`config.mk`:
```
export PLATFORM = asap7
export DESIGN_NAME = operand_fetch_flat
export DESIGN_NICKNAME = d
export VERILOG_FILES = /design/src/rtl/proc_pkg.sv /design/src/rtl/operand_fetch_if.sv /design/src/rtl/reg_bank.sv /design/src/rtl/operand_fetch.sv /design/src/flat_wrapper.sv
export SDC_FILE = /design/constraint.sdc
export NUM_CORES = 1
export LEC_CHECK = 0
export BUFFER_PORTS_ARGS = -buffer_cell BUFx4_ASAP7_75t_R
export CORE_ASPECT_RATIO = 2
export CORE_MARGIN = 1.2
export CORE_UTILIZATION = 44
export CORNER = TC
export DETAILED_ROUTE_END_ITERATION = 7
export PLACE_DENSITY = 0.72
export SYNTH_ARGS = -nofsm -noshare
export SYNTH_HDL_FRONTEND = slang
export SYNTH_SLANG_ARGS = --single-unit
```
`constraint.sdc`:
```
# times in ps, capacitances in fF
create_clock -name CLK -period 850 [get_ports CLK]
set_clock_uncertainty 5 [all_clocks]
set_input_delay 170 -clock CLK [delete_from_list [all_inputs] [get_ports CLK]]
set_output_delay 170 -clock CLK [all_outputs]
set_load 10 [all_outputs]
```
`src/rtl/proc_pkg.sv`:
```
// Shared processor constants: datapath widths and branch condition encodings,
// plus the condition evaluator used by the operand-fetch stage.
package proc_pkg;

  localparam int DATA_W = 32;
  localparam int ADDR_W = 4;

  typedef enum logic [2:0] {
    COND_AL = 3'b000,
    COND_Z  = 3'b001,
    COND_NZ = 3'b010,
    COND_S  = 3'b011,
    COND_NS = 3'b100,
    COND_C  = 3'b101,
    COND_O  = 3'b110,
    COND_NV = 3'b111
  } cond_e;

  function automatic logic cond_eval(input logic [2:0] cond,
                                     input logic o, input logic s,
                                     input logic c, input logic z);
    logic taken;
    taken = 1'b0;
    case (cond)
      COND_AL: taken = 1'b1;
      COND_Z:  taken = z;
      COND_NZ: taken = ~z;
      COND_S:  taken = s;
      COND_NS: taken = ~s;
      COND_C:  taken = c;
      COND_O:  taken = o;
      default: taken = 1'b0;
    endcase
    return taken;
  endfunction

endpackage

```
`src/rtl/operand_fetch_if.sv`:
```
// Bundle of decode, writeback, flag and execute-side signals around operand fetch.
// The master side drives the stage inputs; the slave side is the stage itself.
interface operand_fetch_if #(
  parameter int DATA_W = proc_pkg::DATA_W,
  parameter int ADDR_W = proc_pkg::ADDR_W
);
  logic              uc_VALID;
  logic [ADDR_W-1:0] uc_RA;
  logic [ADDR_W-1:0] uc_RB;
  logic [ADDR_W-1:0] uc_WD;
  logic              uc_WE;
  logic [2:0]        uc_COND;
  logic [ADDR_W-1:0] wb_WA;
  logic              wb_WE;
  logic [DATA_W-1:0] mxrb_out;
  logic              rf_O;
  logic              rf_S;
  logic              rf_C;
  logic              rf_Z;
  logic              ex_HOLD;
  logic              of_FLUSH;
  logic              of_STALL;
  logic              of_VALID;
  logic [DATA_W-1:0] of_A;
  logic [DATA_W-1:0] of_B;
  logic [ADDR_W-1:0] of_WD;
  logic              of_WE;
  logic              of_TAKEN;

  modport master (
    output uc_VALID, uc_RA, uc_RB, uc_WD, uc_WE, uc_COND,
    output wb_WA, wb_WE, mxrb_out, rf_O, rf_S, rf_C, rf_Z,
    output ex_HOLD, of_FLUSH,
    input  of_STALL, of_VALID, of_A, of_B, of_WD, of_WE, of_TAKEN
  );

  modport slave (
    input  uc_VALID, uc_RA, uc_RB, uc_WD, uc_WE, uc_COND,
    input  wb_WA, wb_WE, mxrb_out, rf_O, rf_S, rf_C, rf_Z,
    input  ex_HOLD, of_FLUSH,
    output of_STALL, of_VALID, of_A, of_B, of_WD, of_WE, of_TAKEN
  );
endinterface

```
`src/rtl/reg_bank.sv`:
```
// 2-read/1-write register bank; a same-cycle write is forwarded to the read ports.
// Entries are flops because the whole bank must clear on reset.
module reg_bank #(
  parameter int DATA_W = proc_pkg::DATA_W,
  parameter int ADDR_W = proc_pkg::ADDR_W
) (
  input  logic              CLK,
  input  logic              RST_N,
  input  logic              we,
  input  logic [ADDR_W-1:0] wa,
  input  logic [DATA_W-1:0] wd,
  input  logic [ADDR_W-1:0] ra,
  input  logic [ADDR_W-1:0] rb,
  output logic [DATA_W-1:0] rd_a,
  output logic [DATA_W-1:0] rd_b
);
  localparam int NREGS = 1 << ADDR_W;

  logic [DATA_W-1:0] mem_q [NREGS];

  for (genvar gi = 0; gi < NREGS; gi++) begin : g_entry
    logic [DATA_W-1:0] entry_reg;

    always_ff @(posedge CLK or negedge RST_N) begin
      if (!RST_N) begin
        entry_reg <= '0;
      end else if (we && (wa == ADDR_W'(gi))) begin
        entry_reg <= wd;
      end
    end

    assign mem_q[gi] = entry_reg;
  end

  assign rd_a = (we && (wa == ra)) ? wd : mem_q[ra];
  assign rd_b = (we && (wa == rb)) ? wd : mem_q[rb];

endmodule

```
`src/rtl/operand_fetch.sv`:
```
// Operand-fetch stage: bypassed register read, RAW scoreboard with stall,
// branch condition evaluation and the pipeline register feeding execute.
module operand_fetch #(
  parameter int DATA_W = proc_pkg::DATA_W,
  parameter int ADDR_W = proc_pkg::ADDR_W
) (
  input  logic           CLK,
  input  logic           RST_N,
  operand_fetch_if.slave bus
);
  import proc_pkg::cond_eval;

  localparam int NREGS = 1 << ADDR_W;

  logic [DATA_W-1:0] rd_a;
  logic [DATA_W-1:0] rd_b;
  logic [NREGS-1:0]  pending_reg;
  logic [NREGS-1:0]  pending_next;
  logic              haz_a;
  logic              haz_b;
  logic              stall;
  logic              issue;
  logic              taken;

  logic              valid_reg;
  logic [DATA_W-1:0] a_reg;
  logic [DATA_W-1:0] b_reg;
  logic [ADDR_W-1:0] wd_reg;
  logic              we_reg;
  logic              taken_reg;

  reg_bank #(.DATA_W(DATA_W), .ADDR_W(ADDR_W)) u_reg_bank (
    .CLK  (CLK),
    .RST_N(RST_N),
    .we   (bus.wb_WE),
    .wa   (bus.wb_WA),
    .wd   (bus.mxrb_out),
    .ra   (bus.uc_RA),
    .rb   (bus.uc_RB),
    .rd_a (rd_a),
    .rd_b (rd_b)
  );

  // A pending source is not a hazard when its writeback lands this cycle.
  assign haz_a = pending_reg[bus.uc_RA] && !(bus.wb_WE && (bus.wb_WA == bus.uc_RA));
  assign haz_b = pending_reg[bus.uc_RB] && !(bus.wb_WE && (bus.wb_WA == bus.uc_RB));
  assign stall = bus.uc_VALID && (haz_a || haz_b);
  assign issue = bus.uc_VALID && !stall && !bus.ex_HOLD && !bus.of_FLUSH;
  assign taken = cond_eval(bus.uc_COND, bus.rf_O, bus.rf_S, bus.rf_C, bus.rf_Z);

  // Clears are applied first so that a same-cycle set of the same bit wins.
  always_comb begin
    pending_next = pending_reg;
    if (bus.of_FLUSH && valid_reg && we_reg) begin
      pending_next[wd_reg] = 1'b0;
    end
    if (bus.wb_WE) begin
      pending_next[bus.wb_WA] = 1'b0;
    end
    if (issue && bus.uc_WE) begin
      pending_next[bus.uc_WD] = 1'b1;
    end
  end

  always_ff @(posedge CLK or negedge RST_N) begin
    if (!RST_N) begin
      pending_reg <= '0;
    end else begin
      pending_reg <= pending_next;
    end
  end

  always_ff @(posedge CLK or negedge RST_N) begin
    if (!RST_N) begin
      valid_reg <= 1'b0;
      a_reg     <= '0;
      b_reg     <= '0;
      wd_reg    <= '0;
      we_reg    <= 1'b0;
      taken_reg <= 1'b0;
    end else if (bus.of_FLUSH) begin
      valid_reg <= 1'b0;
    end else if (!bus.ex_HOLD) begin
      valid_reg <= issue;
      if (issue) begin
        a_reg     <= rd_a;
        b_reg     <= rd_b;
        wd_reg    <= bus.uc_WD;
        we_reg    <= bus.uc_WE;
        taken_reg <= taken;
      end
    end
  end

  assign bus.of_STALL = stall;
  assign bus.of_VALID = valid_reg;
  assign bus.of_A     = a_reg;
  assign bus.of_B     = b_reg;
  assign bus.of_WD    = wd_reg;
  assign bus.of_WE    = we_reg;
  assign bus.of_TAKEN = taken_reg;

endmodule

```
`src/flat_wrapper.sv`:
```
// flat-port wrapper written by rule: the top's interface ports become plain ports
module operand_fetch_flat import proc_pkg::cond_eval;
#(
  parameter int DATA_W = proc_pkg::DATA_W,
  parameter int ADDR_W = proc_pkg::ADDR_W
)
  (CLK, RST_N, bus_uc_VALID, bus_uc_RA, bus_uc_RB, bus_uc_WD, bus_uc_WE, bus_uc_COND, bus_wb_WA, bus_wb_WE, bus_mxrb_out, bus_rf_O, bus_rf_S, bus_rf_C, bus_rf_Z, bus_ex_HOLD, bus_of_FLUSH, bus_of_STALL, bus_of_VALID, bus_of_A, bus_of_B, bus_of_WD, bus_of_WE, bus_of_TAKEN);
  operand_fetch_if #(.DATA_W(DATA_W), .ADDR_W(ADDR_W)) bus_i ();
  input  logic CLK;
  input  logic RST_N;
  input wire logic [$bits(bus_i.uc_VALID)-1:0] bus_uc_VALID;
  input wire logic [$bits(bus_i.uc_RA)-1:0] bus_uc_RA;
  input wire logic [$bits(bus_i.uc_RB)-1:0] bus_uc_RB;
  input wire logic [$bits(bus_i.uc_WD)-1:0] bus_uc_WD;
  input wire logic [$bits(bus_i.uc_WE)-1:0] bus_uc_WE;
  input wire logic [$bits(bus_i.uc_COND)-1:0] bus_uc_COND;
  input wire logic [$bits(bus_i.wb_WA)-1:0] bus_wb_WA;
  input wire logic [$bits(bus_i.wb_WE)-1:0] bus_wb_WE;
  input wire logic [$bits(bus_i.mxrb_out)-1:0] bus_mxrb_out;
  input wire logic [$bits(bus_i.rf_O)-1:0] bus_rf_O;
  input wire logic [$bits(bus_i.rf_S)-1:0] bus_rf_S;
  input wire logic [$bits(bus_i.rf_C)-1:0] bus_rf_C;
  input wire logic [$bits(bus_i.rf_Z)-1:0] bus_rf_Z;
  input wire logic [$bits(bus_i.ex_HOLD)-1:0] bus_ex_HOLD;
  input wire logic [$bits(bus_i.of_FLUSH)-1:0] bus_of_FLUSH;
  output wire logic [$bits(bus_i.of_STALL)-1:0] bus_of_STALL;
  output wire logic [$bits(bus_i.of_VALID)-1:0] bus_of_VALID;
  output wire logic [$bits(bus_i.of_A)-1:0] bus_of_A;
  output wire logic [$bits(bus_i.of_B)-1:0] bus_of_B;
  output wire logic [$bits(bus_i.of_WD)-1:0] bus_of_WD;
  output wire logic [$bits(bus_i.of_WE)-1:0] bus_of_WE;
  output wire logic [$bits(bus_i.of_TAKEN)-1:0] bus_of_TAKEN;
  assign bus_i.uc_VALID = bus_uc_VALID;
  assign bus_i.uc_RA = bus_uc_RA;
  assign bus_i.uc_RB = bus_uc_RB;
  assign bus_i.uc_WD = bus_uc_WD;
  assign bus_i.uc_WE = bus_uc_WE;
  assign bus_i.uc_COND = bus_uc_COND;
  assign bus_i.wb_WA = bus_wb_WA;
  assign bus_i.wb_WE = bus_wb_WE;
  assign bus_i.mxrb_out = bus_mxrb_out;
  assign bus_i.rf_O = bus_rf_O;
  assign bus_i.rf_S = bus_rf_S;
  assign bus_i.rf_C = bus_rf_C;
  assign bus_i.rf_Z = bus_rf_Z;
  assign bus_i.ex_HOLD = bus_ex_HOLD;
  assign bus_i.of_FLUSH = bus_of_FLUSH;
  assign bus_of_STALL = bus_i.of_STALL;
  assign bus_of_VALID = bus_i.of_VALID;
  assign bus_of_A = bus_i.of_A;
  assign bus_of_B = bus_i.of_B;
  assign bus_of_WD = bus_i.of_WD;
  assign bus_of_WE = bus_i.of_WE;
  assign bus_of_TAKEN = bus_i.of_TAKEN;
  operand_fetch #(.DATA_W(DATA_W), .ADDR_W(ADDR_W)) u_core (.CLK(CLK), .RST_N(RST_N), .bus(bus_i));
endmodule
```
=== After elaboration in Yosys (flattened, before gate mapping) ===
Index checks and enable logic that the tools add are counted.

* Word-level logic and storage cells: 131
* Register bits after elaboration: 599
* Bits of input ports: 62
* Output and inout bits: 72

* Bitwise gates (word level): 11
* Reduce and logical (&&, ||, !) cells: 39
* Order comparisons: 10
* Muxes and demuxes: 24
* Equality and inequality tests: 24

{| class="wikitable"
|+ Operator list
! cell !! count
|-
| $bmux 32 s4 || 2
|-
| $mux 32 || 6
|-
| $mux 16 || 3
|-
| $and 16x16->16 || 2
|-
| $eq 4x4->1 const B || 8
|-
| $not 16->16 || 2
|-
| $logic_and 1x1->1 || 30
|-
| $lt 4x5->1 const B || 5
|-
| $eq 4x3->1 const B || 4
|-
| $or 16x16->16 || 1
|-
| $demux 1 s4 || 3
|-
| $ge 4x1->1 const B || 3
|-
| $ge 5x5->1 const B || 2
|-
| $not 4->5 || 2
|-
| $eq 3x3->1 const B || 3
|-
| $bmux 1 s4 || 2
|-
| $eq 4x2->1 const B || 2
|-
| $eq 4x4->1 || 2
|-
| $mux 1 || 7
|-
| $pmux 1 s7 || 1
|-
| $eq 3x2->1 const B || 2
|-
| $logic_not 1->1 || 5
|-
| $eq 4x1->1 const B || 1
|-
| $logic_not 4->1 || 1
|-
| 6 further kinds || 9
|}

=== Logic depth before layout (Yosys ltp) ===
* Depth after elaboration: 12
* Depth in mapped cells: 11

=== By module ===
Synthesis repeated with hierarchy kept, for this count alone.

* Cells, all modules: 4217
* Area, all modules: 552.436 um2

{| class="wikitable"
|+ Modules (own cells, without submodules)
! module !! area an instance (um2) !! seq. area each (um2) !! times used !! cells each
|-
| reg_bank || 478.574 || 194.089 || 1 || 3708
|-
| operand_fetch || 73.862 || 32.980 || 1 || 509
|}

=== Least setup slack after synthesis ===
Ideal clock, no wire load.

* Path type: input port to output port
* Start: input bus_uc_RB[0]
* End: output bus_of_STALL
* Buffers on the path: 4
* Stages: 10
* Arrival time: 452.9 ps
* Setup slack: 222.1 ps
* Required time: 675.0 ps
* Cell sequence: BUFx6f -> BUFx6f -> AND2x2 -> AO211x2 -> OA211x2 -> OR4x1 -> BUFx3 -> AND2x4 -> BUFx2 -> NOR2x1

* Cells in the longest elaborated chain, start to end: 6

{| class="wikitable"
|+ Ends and longest elaborated chain
! what !! line !! text
|-
| start, declared || flat_wrapper.sv:13 || <nowiki>input wire logic [$bits(bus_i.uc_RB)-1:0] bus_uc_RB;</nowiki>
|-
| branches (longest 3 deep; another with $bmux 1 s4) || -- ||
|-
| $logic_and 1x1->1 (*) || operand_fetch.sv:46 || <nowiki>assign haz_b = pending_reg[bus.uc_RB] && !(bus.wb_WE && (bus.wb_WA == bus.uc_RB));</nowiki>
|-
| $logic_or 1x1->1 (*) || operand_fetch.sv:47 || <nowiki>assign stall = bus.uc_VALID && (haz_a || haz_b);</nowiki>
|-
| $logic_and 1x1->1 (*) || operand_fetch.sv:47 ||
|-
| end, declared || flat_wrapper.sv:26 || <nowiki>output wire logic [$bits(bus_i.of_STALL)-1:0] bus_of_STALL;</nowiki>
|}

Mark *: on every way between the ends. The select of a mux whose other input is x is not followed.

=== Final worst setup path ===
* Start: input bus_uc_RB[3]
* End: output bus_of_STALL

The elaborated chain is that of the path after synthesis.

==> reports/qor.yml <==
status: "complete, no violations"
antenna_cells: 0
synth_compound_area_share_pct: 26.13
io_buffer_count: 133
die_y_um: 51.89
postLayoutCoreUtil_pct: 47.94
place_ws_ps: 82.20
p_leak_nw: 371.5
final-max-slew-violation-count: 0
pwr-share-clk_pct: 22.3
routed_wl_mm: 15.61
start_util_pct: 44.43
final_layout_size_suffix_gt1_share_pct: 20.55
cts_root_buf: "BUFx16f"
grt_util_all_layers_pct: 12.92
cp_data_required_time_ps: 675
hpwl_mm: 9.485
rsz0062_at_grt: "no"
crit_path_start_kind: "input port"
hold_violations: 0
postCtsHoldBufs: 0
grt_max_degree: 126
mostFrequentLayoutCells: "AO21x1 (815), DFFASRHQNx1 (599), TIEHIx1 (599)"
powerDensity_mw_per_mm2: 5153
dieArea_mm2: 0.001408
fin_ws_ps: 59.26
core_mm2: 0.001213
drt_pre_antenna_iters: 4
syn_area_um2: 538.8
m3_length_mm: 8.855
path_class: "in2out"
gr-total-overflow: 0
instances_no_fill: 4909
netlist_instances: 4108
viasPerCell: 8.305
final_common_cell: "AO21x1"
die_width_um: 27.14
critPathCaptureType: "output pin"
syn_area_per_cell_um2: 0.1312
largest_reg_flops: 512
ant_nets: 0
grt_use_m4_pct: 1.637
swShare_pct: 35.49
setup_tns_ps: 0
synthFlopType: "DFFASRHQNx1"
cts_tree: "done"
intPower_w: 0.001932
grt_pass1_vias: 36080
postCtsSetupBuffers: 0
yosys_register_bits: 599
cts_buffers: 29
irDropWorstVdd_mv: 2.183
period_share_pct: 93.03
clock_latency_ps: 93
maxCapViolCount: 0
routed-via-count: 40770
cp_max_fo: 40
clock_path_buffers: 3
synthSimpleGateAreaFrac_pct: 23.46
clock.fmax_ghz: 1.265
dp.cells: 4854
setup_viol: 0
synthAdderAreaFrac_pct: 0
synth_cell_types: 35
arrival_ps: 616
tightestPinTransition_ps: 318.2
synth-xor-area-share_pct: 0.2381
area_growth_pct: 7.893
wl_m4_mm: 1.685
io_pins: 134
synth_seq_area_share_pct: 42.14
drc: 0
grt_busiest_layer: "M3"
row_count: 182
switchingPower_w: 0.001063
grtUsagem2_pct: 24.70
synth_comb_area_leader: "compound AO/OA/AOI/OAI gates"
grt_pass1_wl_mm: 22.33
grtUsagem3_pct: 31.30
wl_per_cell_um: 3.181
post_cts_resized: 0
htreeDepth: 1
drt_iter0_drc: 1036
maxSlewHeadroom_pct: 0.5646
post-route-min-period_ps: 790.7
hp-class: "reg2reg"
p_comb_share_pct: 37.1
async_reset_ff_share_pct: 100.0
ys_warn_count: 1
layout.nets: 4584
clk_pin_slew_ps: 19
cts_num_sinks: 599
wl_m2_mm: 4.257
fillers: 6170
routabilityCongestion: 0.5717
seqPwrFrac_pct: 40.6
==> worst paths after layout <==
check / from / end / slack, ps / cells after the start
min in group asynchronous: RST_N / u_core.u_reg_bank.g_entry[6].entry_reg[28] / 70 / 1
worst min-delay path: u_core.bus.of_TAKEN / u_core.bus.of_TAKEN / 52 / 1
max in group asynchronous: RST_N / u_core.pending_reg[8] / 482 / 3
worst max register to register: u_core.pending_reg[3] / u_core.bus.of_A[3] / 385 / 7
worst min register to register: u_core.bus.of_TAKEN / u_core.bus.of_TAKEN / 52 / 1
worst max-delay path: bus_uc_RB[3] / bus_of_STALL / 59 / 9
==> logic make-up after synthesis <==
family / count (synthesis)
flip-flops: 599
other: 1
AND/OR/NAND/NOR: 1436
AO/OA/AOI/OAI: 1374
buffers and inverters: 690
XOR/XNOR: 8
==> through the flow <==
step | area, um^2 | power, W | hold slack, ps
finish | 581.3 | 0.002996 | 51.81
floorplan | 565.0 | 0.002131 | 50.00
CTS | 580.9 | 0.002990 | 52.40
global route | 581.3 | 0.003076 | 53.42
detailed placement | 565.7 | 0.002337 | 52.78
global placement | 565.7 | 0.002325 | 53.24
==> Yosys cell counts, types with 3 or more instances <==
cell	n	share of area, %
BUFx3	5	0.081
AO211x2	12	0.52
AOI22x1	129	3.5
OR3x1	194	3.1
AND2x4	3	0.081
AO32x2	3	0.073
AO21x1	815	13
BUFx2	392	5.3
DFFASRHQNx1	599	42
OA211x2	262	5.7
OA21x2	71	1.3
AO32x1	69	1.5
AND2x2	317	5.1
OAI21x1	7	0.15
BUFx6f	10	0.27
NAND2x1	246	4.0
NOR2x1	533	8.7
AND3x1	128	2.1
OR5x1	4	0.087
INVx1	279	2.3
XOR2x2	8	0.24
OR4x1	3	0.057
==> metal layers <==
metal | share of wire (%) | up-vias
M5 | 4.9 | 23
M4 | 11 | 434
M6 | 0.026 | 22
M1 | - | 14170
M2 | 27 | 22870
M7 | 0.27 | -
M3 | 57 | 3256
==> worst max-delay path, stage by stage <==
cell and delay [ps]:
BUFx4 46, INVx1 35, BUFx6f 47, AND2x2 35
AO33x2 44, OR4x1 64, AND2x4 53, NOR2x1 17
BUFx4 37
==> cell type report <==
class | instances | area (um^2) | share of cell area (%)
timing repair buffer | 195 | 21.37 | 3.677
clock buffer | 46 | 14.24 | 2.450
multi-input combinational | 2818 | 268.5 | 46.19
tap | 364 | 10.61 | 1.826
tie | 599 | 26.20 | 4.507
clock inverter | 8 | 0.9769 | 0.1680
inverter | 280 | 12.36 | 2.127
sequential | 599 | 227.1 | 39.06
==> power by group through the flow <==
| stage | combinational (W) | clock (W) | sequential (W) |
|---|---|---|---|
| after floorplan | 0.000922 | 0 | 0.00121 |
| after global placement | 0.00109 | 0 | 0.00123 |
| after detailed placement | 0.00110 | 0 | 0.00123 |
| after CTS | 0.00111 | 0.000666 | 0.00122 |
| after global routing | 0.00116 | 0.000689 | 0.00123 |
| final | 0.00111 | 0.000667 | 0.00122 |
(Power assumes the default switching activity.)
